$ cat src/rtl/uart_rx.sv
// ---------------------------------------------------------------------------
// uart_rx
// 8N1 UART receiver (1 start bit, 8 data bits LSB first, 1 stop bit).
// Parameter:
//   CLKS_PER_BIT   : i_Clock cycles per bit period (4..65535)
// Ports:
//   i_Clock        : clock, rising edge
//   i_Rst          : synchronous active-high reset
//   i_RX_Serial    : asynchronous serial input, idle high
//   o_RX_DV        : one-cycle pulse when o_RX_Byte is updated
//   o_RX_Byte      : last correctly framed byte, held until the next one
//   o_RX_Frame_Err : one-cycle pulse when the stop bit is sampled low
//   o_RX_Active    : high whenever the receiver is not idle
// ---------------------------------------------------------------------------
module uart_rx #(
    parameter int CLKS_PER_BIT = 217
) (
    input  logic       i_Clock,
    input  logic       i_Rst,
    input  logic       i_RX_Serial,
    output logic       o_RX_DV,
    output logic [7:0] o_RX_Byte,
    output logic       o_RX_Frame_Err,
    output logic       o_RX_Active
);

    localparam int CW = $clog2(CLKS_PER_BIT) + 1;
    localparam logic [CW-1:0] LAST_CNT = CW'(CLKS_PER_BIT - 1);
    localparam logic [CW-1:0] HALF_CNT = CW'((CLKS_PER_BIT - 1) / 2);
    localparam logic [CW-1:0] CNT_ONE  = CW'(1);

    typedef enum logic [2:0] {
        IDLE         = 3'd0,
        RX_START_BIT = 3'd1,
        RX_DATA_BITS = 3'd2,
        RX_STOP_BIT  = 3'd3,
        CLEANUP      = 3'd4
    } state_t;

    logic          meta_r;
    logic          line_r;
    state_t        state_r,   state_s;
    logic [CW-1:0] cnt_r,     cnt_s;
    logic [2:0]    bit_idx_r, bit_idx_s;
    logic [7:0]    shift_r,   shift_s;
    logic [7:0]    byte_r,    byte_s;
    logic          dv_r,      dv_s;
    logic          ferr_r,    ferr_s;
    logic          active_r,  active_s;
    // settle_r counts the cycles until line_r reflects the real input again
    // after reset; armed_r then records that the line has been seen high,
    // so a frame cut by reset is not mistaken for a new start bit.
    logic [1:0]    settle_r,  settle_s;
    logic          armed_r,   armed_s;

    // Two-flop synchronizer for the asynchronous serial line.
    always_ff @(posedge i_Clock) begin
        if (i_Rst) begin
            meta_r <= 1'b1;
            line_r <= 1'b1;
        end else begin
            meta_r <= i_RX_Serial;
            line_r <= meta_r;
        end
    end

    // State and datapath registers.
    always_ff @(posedge i_Clock) begin
        if (i_Rst) begin
            state_r   <= IDLE;
            cnt_r     <= '0;
            bit_idx_r <= 3'd0;
            shift_r   <= 8'h00;
            byte_r    <= 8'h00;
            dv_r      <= 1'b0;
            ferr_r    <= 1'b0;
            active_r  <= 1'b0;
            settle_r  <= 2'd0;
            armed_r   <= 1'b0;
        end else begin
            state_r   <= state_s;
            cnt_r     <= cnt_s;
            bit_idx_r <= bit_idx_s;
            shift_r   <= shift_s;
            byte_r    <= byte_s;
            dv_r      <= dv_s;
            ferr_r    <= ferr_s;
            active_r  <= active_s;
            settle_r  <= settle_s;
            armed_r   <= armed_s;
        end
    end

    // Next-state and output decode.
    always_comb begin
        state_s   = state_r;
        cnt_s     = cnt_r;
        bit_idx_s = bit_idx_r;
        shift_s   = shift_r;
        byte_s    = byte_r;
        dv_s      = 1'b0;
        ferr_s    = 1'b0;

        if (settle_r == 2'd2) begin
            settle_s = settle_r;
        end else begin
            settle_s = settle_r + 2'd1;
        end
        armed_s = armed_r | ((settle_r == 2'd2) & line_r);

        case (state_r)
            IDLE: begin
                cnt_s     = '0;
                bit_idx_s = 3'd0;
                if (armed_r && !line_r) begin
                    state_s = RX_START_BIT;
                end else begin
                    state_s = IDLE;
                end
            end
            RX_START_BIT: begin
                // Re-check the line at mid start bit to reject glitches.
                if (cnt_r == HALF_CNT) begin
                    cnt_s = '0;
                    if (!line_r) begin
                        state_s = RX_DATA_BITS;
                    end else begin
                        state_s = IDLE;
                    end
                end else begin
                    cnt_s = cnt_r + CNT_ONE;
                end
            end
            RX_DATA_BITS: begin
                if (cnt_r == LAST_CNT) begin
                    cnt_s            = '0;
                    shift_s[bit_idx_r] = line_r;
                    if (bit_idx_r < 3'd7) begin
                        bit_idx_s = bit_idx_r + 3'd1;
                    end else begin
                        bit_idx_s = 3'd0;
                        state_s   = RX_STOP_BIT;
                    end
                end else begin
                    cnt_s = cnt_r + CNT_ONE;
                end
            end
            RX_STOP_BIT: begin
                if (cnt_r == LAST_CNT) begin
                    cnt_s   = '0;
                    state_s = CLEANUP;
                    if (line_r) begin
                        byte_s = shift_r;
                        dv_s   = 1'b1;
                    end else begin
                        ferr_s = 1'b1;
                    end
                end else begin
                    cnt_s = cnt_r + CNT_ONE;
                end
            end
            CLEANUP: begin
                cnt_s   = '0;
                state_s = IDLE;
            end
            default: begin
                cnt_s     = '0;
                bit_idx_s = 3'd0;
                state_s   = IDLE;
            end
        endcase

        // Registered from the next state so it tracks state_r exactly.
        active_s = (state_s != IDLE);
    end

    assign o_RX_DV        = dv_r;
    assign o_RX_Byte      = byte_r;
    assign o_RX_Frame_Err = ferr_r;
    assign o_RX_Active    = active_r;

endmodule
$ cat config.mk
export PLATFORM = ihp-sg13g2
export DESIGN_NAME = uart_rx
export DESIGN_NICKNAME = d
export VERILOG_FILES = /design/src/rtl/uart_rx.sv
export SDC_FILE = /design/constraint.sdc
export NUM_CORES = 1
export LEC_CHECK = 0
export BUFFER_PORTS_ARGS = -buffer_cell sg13g2_buf_2
export CORE_ASPECT_RATIO = 0.5
export CORE_MARGIN = 17
export CORE_UTILIZATION = 45
export DETAILED_ROUTE_END_ITERATION = 12
export GPL_TIMING_DRIVEN = 0
export PLACE_DENSITY_LB_ADDON = 0.1
export SYNTH_ARGS = -nofsm -noshare
export SYNTH_HDL_FRONTEND = slang
export SYNTH_SLANG_ARGS = --single-unit
$ cat constraint.sdc
create_clock -name i_Clock -period 1.55 [get_ports i_Clock]
set_input_delay 0.2325 -clock i_Clock [delete_from_list [all_inputs] [get_ports i_Clock]]
set_output_delay 0.2325 -clock i_Clock [all_outputs]
set_load 0.05 [all_outputs]
==> results of run 1 <==
## area by class of cell
| type | count | area, um^2 | share of cell area |
|---|---|---|---|
| inverters | 8 | 43.55 | 0.01065 |
| tie cells | 39 | 283.0 | 0.06921 |
| flip-flops and latches | 39 | 1912 | 0.4676 |
| clock buffers | 9 | 130.6 | 0.03194 |
| plain buffers | 7 | 61.69 | 0.01508 |
| repair buffers | 25 | 210.5 | 0.05146 |
| clock inverters | 1 | 5.443 | 0.001331 |
| multi-input cells | 134 | 1442 | 0.3527 |
## placed cells by master, fill, tap and decap left out
master,count
nor3_1,8
tiehi,39
xnor2_1,5
nor2b_1,3
nand3_1,3
dfrbpq_2,1
nor4_2,2
buf_4,10
and4_1,3
a221oi_1,3
xor2_1,4
nand4_1,10
nand3b_1,1
dfrbpq_1,38
or2_1,2
a21oi_1,7
nand2b_1,5
a21o_1,2
and2_1,19
buf_2,18
nor2_2,1
inv_1,9
nand2_1,11
nor4_1,4
nor2_1,19
mux2_1,15
buf_1,13
o21ai_1,7
## worst max-delay path: cells and delay by family, from the launching register on
| kind | cells | cell delay (ns) |
|---|---|---|
| buffers and inverters | 3 | 0.38 |
| flip-flops | 1 | 0.22 |
| multiplexers | 1 | 0.15 |
| AND/OR/NAND/NOR | 4 | 0.53 |
## metrics by stage
stage	util	TNS (ns)	hold WS (ns)	cell area (um^2)	setup slack [ns]
global placement	0.5518	0	0.2635	3859	0.2078
global route	0.5847	0	0.1622	4090	0.02678
floorplan	-	0	0.2557	3741	0.4084
CTS	0.5808	0	0.1648	4062	0.05300
detailed placement	0.5601	-0.3492	0.2706	3917	-0.05272
finish	0.5847	0	0.1768	4090	0.1579
## Yosys cell counts (4+ instances only)
cell type	number	area, um^2
a21oi_1	7	63.50
and2_1	19	172.4
buf_1	4	29.03
dfrbpq_1	39	1911
inv_1	8	43.55
mux2_1	15	272.2
nand2_1	11	79.83
nand2b_1	5	45.36
nand4_1	10	108.9
nor2_1	19	137.9
nor3_1	8	72.58
nor4_1	4	43.55
o21ai_1	7	63.50
xnor2_1	5	72.58
xor2_1	4	58.06
## logic make-up (layout without fill, tap and decap cells)
family,count (synthesis),count (layout)
AOI/OAI and AO/OA,19,19
xor gates and xnor gates,9,9
buffers and inverters,15,50
DFF,39,39
muxes,15,15
other,1,39
and+or+nand+nor,91,91
## worst paths after layout
check	start	end	cells past startpoint	slack, ns
setup / recovery	cnt_r[1]	o_RX_Byte[1]	8	0.16
hold / removal	i_RX_Serial	meta_r	2	0.18
setup reg to reg	cnt_r[1]	o_RX_Byte[1]	8	0.16
hold reg to reg	settle_r[1]	settle_r[0]	1	0.28
## power by group
part	internal, mW	switching (mW)	total, mW
sequential	1.38	0.00704	1.38
combinational	0.0144	0.0297	0.0440
clock	0.215	0.218	0.433
## registers in the layout, summed over array words and instances (netlist names)
signal          count
o_RX_Frame_Err      1
o_RX_Active         1
shift_r             8
armed_r             1
bit_idx_r           3
state_r             3
line_r              1
settle_r            2
meta_r              1
cnt_r               9
o_RX_Byte           8
o_RX_DV             1
## per-layer routing
| layer | vias to the layer above | track usage | wire length, um |
|---|---|---|---|
| Metal1 | 790 | - | - |
| Metal2 | 622 | 0.1114 | 2480 |
| Metal3 | 17 | 0.09104 | 2534 |
| Metal4 | 2 | 0 | 99 |
| Metal5 | - | 0 | 29 |
## what timing repair did
| item | CTS | global route |
|---|---|---|
| gates resized for setup | 1 | 2 |
| setup buffers | 1 | 3 |
| setup endpoints to repair | 7 | 17 |
| pin swaps | 1 | 2 |
==> results_dict.tcl, run 1 <==
set metrics [dict create \
    tap_cells 0 \
    grt_pass1_vias 1470 \
    rsz0062_at_grt "false" \
    cp_data_arrival_time_ns 1.49 \
    fin_crit_sh 0.8981 \
    path_clk_slew_ns 0.04 \
    clock_latency_ns 0.22 \
    synthesis.area_um2 3466 \
    setup_viol 0 \
    final_max_slew_viol_count 0 \
    antenna_cells 0 \
    route.vias.total 1431 \
    core_um2 6995 \
    critical-path-max-stage-delay_ns 0.22 \
    io_buffers 13 \
    yosys_warnings 1 \
    drt_pass1_iterations 4 \
    dpl.cell_count 248 \
    grt_pass1_wl_mm 8.532 \
    nets 266 \
    ioPinCount 14 \
    nFillCells 385 \
    status "finished clean" \
    cpMostUsedCell "buf_2" \
    dpl.hpwl_mm 3.899 \
    detail_route.iter0.violations 94 \
    rows 15 \
    postCtsHoldBufs 0 \
    gr-total-overflow 0 \
    cp_cell_sequence "nand2b_1 -> nor4_2 -> buf_2 -> nand4_1 -> buf_4 -> buf_2 -> mux2_1 -> and2_1" \
    min_period_ns 1.392 \
    grt_start_max_net_pins 9 \
    wl_mm 5.144 \
    ir_drop_v 0.003752 \
    synth-seq-cells 39 \
    drv_cap 0 \
    cpMaxStageDelayCell "dfrbpq_1" \
    cts_buffers 9 \
    clock_path_buffers 2 \
    cts_tree "built" \
    via_per_inst 5.462 \
    hold_viol 0 \
    cp-start-kind "register" \
    fin_cells 262 \
    synth-seq-area-share 0.5513 \
    synth_xor_area_frac 0.03770 \
    synth_top_flop_cell "dfrbpq_1" \
    worst_pin_slew_ns 0.3059 \
    skew_ns 0.006771 \
    antenna_found_initial 0 \
    drv_fanout 0 \
    hp-class "primary input to register" \
    fmax_ghz 0.7183 \
    ant_nets 0 \
    die_y_um 96.06 \
    root_buffer "buf_4" \
    die_area_um2 15190 \
    syn_to_final_growth_pct 18.01 \
    crit_type "register to register" \
    globalplace.congestion 0.4563 \
    drive_above_1_share 0.1221 \
    slew-limit-headroom 0.8780 \
    critPathMaxFanout 8 \
    synth_simple_gate_area_frac 0.2435 \
    wl_per_cell_um 19.63 \
    p_total_mw 1.859 \
    ys_types 27 \
    grtUsageTotal 0.05017 \
    worstPathRequired_ns 1.65 \
    p_leak_nw 193.6 \
    cts_max_level 3 \
    worst_setup_path_end_kind "register" \
    drc_errors 0 \
    synth_comb_area_leader "simple AND/OR/NAND/NOR gates" \
    die_w_um 158.1 \
    syn_area_per_cell_um2 18.34 \
    clock-sinks 39 \
    p_per_area_nw_per_um2 454.5 \
    postSynthCellCount 189 \
    start_util 0.4955 \
    muxShareOfSynthArea 0.07853 \
    synth_compound_area_frac 0.05654 \
]
Power figures use the tool's default switching activity.
==> run 2, diff against run 1 <==
==> constraint.sdc (replaced) <==
create_clock -name i_Clock -period 1.65 [get_ports i_Clock]
set_input_delay 0.0825 -clock i_Clock [delete_from_list [all_inputs] [get_ports i_Clock]]
set_output_delay 0.0825 -clock i_Clock [all_outputs]
set_load 0.05 [all_outputs]
==> results_dict.tcl, run 2 (synthesized netlist as in run 1, its figures left out) <==
set metrics [dict create \
    status "finished clean" \
    p_int_mw 1.507 \
    clockPowerShare 0.233 \
    die_area_um2 15190 \
    cts_max_level 3 \
    worst_pin_slew_ns 0.3077 \
    postCtsHoldBufs 0 \
    antenna_found_initial 0 \
    cp-start-kind "register" \
    rr_worst_depth 8 \
    grt_pass1_wl_mm 8.524 \
    pwr-share-comb 0.024 \
    grtUsageTotal 0.05010 \
    detail_route.iter0.violations 103 \
    clock_latency_ns 0.22 \
    gr-total-overflow 0 \
    clock_path_buffers 2 \
    route.metal4.wl_um 76 \
    min_period_ns 1.463 \
    tap_cells 0 \
    fin_crit_sh 0.8867 \
    final_max_slew_viol_count 0 \
    core_um2 6995 \
    skew_ns 0.007267 \
    most-common-layout-cells "dfrbpq_1 (39), tiehi (39), nor2_1 (19), and2_1 (19), buf_2 (17)" \
    grt_util_metal3 0.09057 \
    slew-limit-headroom 0.8773 \
    regMostFlops "cnt_r" \
    grt_pass1_vias 1468 \
    hold-worst-slack_ns 0.02823 \
    cts_buffers 9 \
    drv_cap 0 \
    grt-busiest-layer "Metal2" \
    worst_setup_path_end_kind "register" \
    drive_above_1_share 0.1154 \
    die_y_um 96.06 \
    via_per_inst 5.450 \
    antenna_cells 0 \
    root_buffer "buf_4" \
    setup_viol 0 \
    hold_viol 0 \
    drc_errors 0 \
    globalplace.congestion 0.4563 \
    cts_tree "built" \
    wirelength_metal2_mm 2.482 \
    fmax_ghz 0.6835 \
    p_per_area_nw_per_um2 429.0 \
    ant_nets 0 \
    final_util 0.5821 \
    hp-class "primary input to register" \
    path_clk_slew_ns 0.04 \
    largest_register_ffs 9 \
    seqPwrFrac 0.743 \
    use_metal4 0 \
    p_total_mw 1.747 \
    ir_drop_v 0.003512 \
    drt_pass1_iterations 4 \
    clock-sinks 39 \
    drv_fanout 0 \
    p_leak_nw 194.4 \
    crit_type "register to register" \
    rsz0062_at_grt "false" \
    power.share.switching 0.1373 \
    wl_per_cell_um 19.72 \
    grt_use_metal2 0.1117 \
    dpl.hpwl_mm 3.899 \
    metal3_length_mm 2.540 \
    nets 264 \
    io_buffers 13 \
    rows 15 \
    syn_to_final_growth_pct 17.49 \
    ioPinCount 14 \
    route.vias.total 1417 \
    cp_data_arrival_time_ns 1.56 \
    tns_ns 0 \
    start_util 0.4955 \
    grt_start_max_net_pins 9 \
    holdPathStages 2 \
    critPathMaxFanout 8 \
    die_w_um 158.1 \
    wl_mm 5.128 \
    switchingPower_mw 0.2398 \
    worstPathRequired_ns 1.75 \
]
[run 2: repair_timing]
item                                    4_1_cts  5_1_grt
endpoints found under the setup margin        0        7
setup buffers                                 0        2
resized for setup                             0        2
[run 2: through the flow]
step	cell area [um^2]	setup WS [ns]	instances
floorplan	3741	0.5084	227
global route	4072	0.04445	260
detailed placement	3917	0.04728	248
finish	4072	0.1870	260
global placement	3859	0.3078	240
CTS	4053	0.02678	258
[run 2: worst max-delay path: stages (launching register included)]
cell and delay [ns]:
dfrbpq_1 0.26, nand3b_1 0.19, nor2_2 0.13, buf_2 0.15, nand4_1 0.14, buf_4 0.12
buf_2 0.13, mux2_1 0.15, and2_1 0.08
[run 2: final timing paths]
check | start | endpoint | slack (ns)
worst max register to register | cnt_r[4] | o_RX_Byte[1] | 0.19
worst min register to register | settle_r[1] | settle_r[0] | 0.28
worst min-delay path | i_RX_Serial | meta_r | 0.03
worst max-delay path | cnt_r[4] | o_RX_Byte[1] | 0.19
[run 2: power by group through the flow]
stage / Clock [mW] / Sequential, mW / Combinational (mW)
after CTS: 0.426 / 1.30 / 0.0404
final: 0.407 / 1.30 / 0.0415
after detailed placement: 0 / 1.31 / 0.0402
after global placement: 0 / 1.31 / 0.0367
after global routing: 0.462 / 1.30 / 0.0480
after floorplan: 0 / 1.31 / 0.0284
[run 2: cell type report]
type / count / area [um^2]
Buffer: 7 / 61.69
Clock buffer: 9 / 130.6
Sequential cell: 39 / 1911
Timing Repair Buffer: 23 / 194.1
Inverter: 8 / 43.55
Tie cell: 39 / 283.0
Fill cell: 385 / 2923
Clock inverter: 1 / 5.443
Multi-Input combinational cell: 134 / 1442
[run 2: metal layers]
metal   part of all wire  vias to the layer above
Metal5            0.0057                        -
Metal2              0.48                      611
Metal1                 -                      788
Metal4             0.015                        2
Metal3              0.50                       16
==> run 3, diff against run 2 <==
--- a/config.mk
+++ b/config.mk
@@ -7,7 +7,6 @@
 export LEC_CHECK = 0
 export BUFFER_PORTS_ARGS = -buffer_cell sg13g2_buf_2
-export CORE_ASPECT_RATIO = 0.5
 export CORE_MARGIN = 17
-export CORE_UTILIZATION = 45
+export CORE_UTILIZATION = 55
 export DETAILED_ROUTE_END_ITERATION = 12
 export GPL_TIMING_DRIVEN = 0
==> constraint.sdc (replaced) <==
create_clock -name i_Clock -period 1.65 [get_ports i_Clock]
set_input_delay 0 -clock i_Clock [delete_from_list [all_inputs] [get_ports i_Clock]]
set_output_delay 0 -clock i_Clock [all_outputs]
set_load 0.05 [all_outputs]
==> results_dict.tcl, run 3 (synthesized netlist as in run 1, its figures left out) <==
set metrics [dict create \
    status "finished clean" \
    p_leak_nw 132.3 \
    ir_drop_v 0.003390 \
    drc_errors 0 \
    fin_cells 262 \
    route.vias.total 1450 \
    gr-total-overflow 0 \
    antenna_found_initial 0 \
    rsz0062_at_grt "false" \
    tns_ns 0 \
    io_buffers 13 \
    finalInstanceArea_um2 4102 \
    nets 266 \
    drt_pass1_iterations 4 \
    placed_area_um2 3917 \
    wl_per_cell_um 19.26 \
    syn_to_final_growth_pct 18.38 \
    hp-class "register to register" \
    p_per_area_nw_per_um2 426.2 \
    nFillCells 296 \
    route.metal4.wl_um 223 \
    fmax_ghz 0.6714 \
    via_per_inst 5.534 \
    cp_data_arrival_time_ns 1.59 \
    clock_latency_ns 0.22 \
    globalplace.congestion 0.4537 \
    start_util 0.5823 \
    detail_route.iter0.violations 92 \
    final_util 0.6893 \
    regToRegSetupSlack_ns 0.16 \
    skew_ns 0.008229 \
    slew-limit-headroom 0.8704 \
    multiInputGateArea_um2 1442 \
    dpl.cell_count 248 \
    setup_viol 0 \
    dpl.hpwl_mm 3.747 \
    root_buffer "buf_4" \
    largest_register_ffs 9 \
    die_y_um 113.4 \
    metal3_length_mm 2.176 \
    clock_path_buffers 2 \
    die_w_um 113.4 \
    rows 20 \
    regMostFlops "cnt_r" \
    ioPinCount 14 \
    ant_nets 0 \
    drv_fanout 0 \
    drv_cap 0 \
    clock-sinks 39 \
    grt_start_max_net_pins 9 \
    drive_above_1_share 0.1107 \
    worstPathRequired_ns 1.75 \
    min_period_ns 1.489 \
    seqCellArea_um2 1911 \
    wirelength_metal2_mm 2.645 \
    worst_setup_path_end_kind "register" \
    cts_max_level 3 \
    cts_tree "built" \
    core_um2 5951 \
    grt_pass1_wl_mm 8.409 \
    fin_crit_sh 0.9027 \
    final_max_slew_viol_count 0 \
    hold_viol 0 \
    critPathMaxFanout 8 \
    grt_pass1_vias 1461 \
    path_clk_slew_ns 0.05 \
    tap_cells 0 \
    most-common-layout-cells "dfrbpq_1 (39), tiehi (39), nor2_1 (19), and2_1 (19), buf_2 (16)" \
    crit_type "register to register" \
    antenna_cells 0 \
    wl_mm 5.046 \
    worst_pin_slew_ns 0.3251 \
    grtUsageTotal 0.05982 \
    die_area_um2 12860 \
    cp-start-kind "register" \
    cts_buffers 9 \
]
-- run 3: metrics by stage --
step | power [mW] | hold slack [ns] | setup slack, ns
after floorplan | 1.342 | 0.06854 | 0.5084
after global placement | 1.351 | 0.1636 | 0.3022
after detailed placement | 1.354 | 0.1640 | 0.08457
after CTS | 1.764 | 0.2794 | 0.05571
after global routing | 1.806 | 0.2961 | 0.02776
final | 1.749 | 0.2743 | 0.1606
-- run 3: routing by layer --
layer	track usage	share of wire
Metal4	0	0.044
Metal2	0.1534	0.52
Metal5	0	0
Metal3	0.09286	0.43
-- run 3: path summary, 6_finish.rpt --
check,startpoint,end,cells past startpoint
worst min register to register,settle_r[1],settle_r[0],1
worst min-delay path,settle_r[1],settle_r[0],1
worst max-delay path,cnt_r[4],o_RX_Byte[7],8
worst max register to register,cnt_r[4],o_RX_Byte[7],8
-- run 3: power by group --
| group | internal [mW] | switching, mW | total (mW) |
|---|---|---|---|
| clock network | 0.202 | 0.205 | 0.406 |
| registers | 1.29 | 0.00701 | 1.30 |
| logic | 0.0160 | 0.0273 | 0.0434 |
| total | 1.51 | 0.239 | 1.75 |
-- run 3: area by class of cell --
type | instances | area share
flip-flops and latches | 39 | 0.4657
multi-input cells | 134 | 0.3516
tie cells | 39 | 0.06900
repair buffers | 25 | 0.05484
clock buffers | 9 | 0.03184
plain buffers | 7 | 0.01504
inverters | 8 | 0.01061
clock inverters | 1 | 0.001327
-- run 3: repair_timing --
action | CTS | global route
hold buffers | 2 | 0
setup buffers | 0 | 2
endpoints found under the setup margin | 0 | 7
gates resized for setup | 0 | 1
endpoints found under the hold margin | 3 | 0
-- run 3: critical path: stages, from the launching register on --
cell and delay, ns:
dfrbpq_1 0.26, nand3b_1 0.16, nor2_2 0.10, buf_2 0.15, nand4_1 0.13, buf_4 0.11, buf_1 0.18, mux2_1 0.18
and2_1 0.09
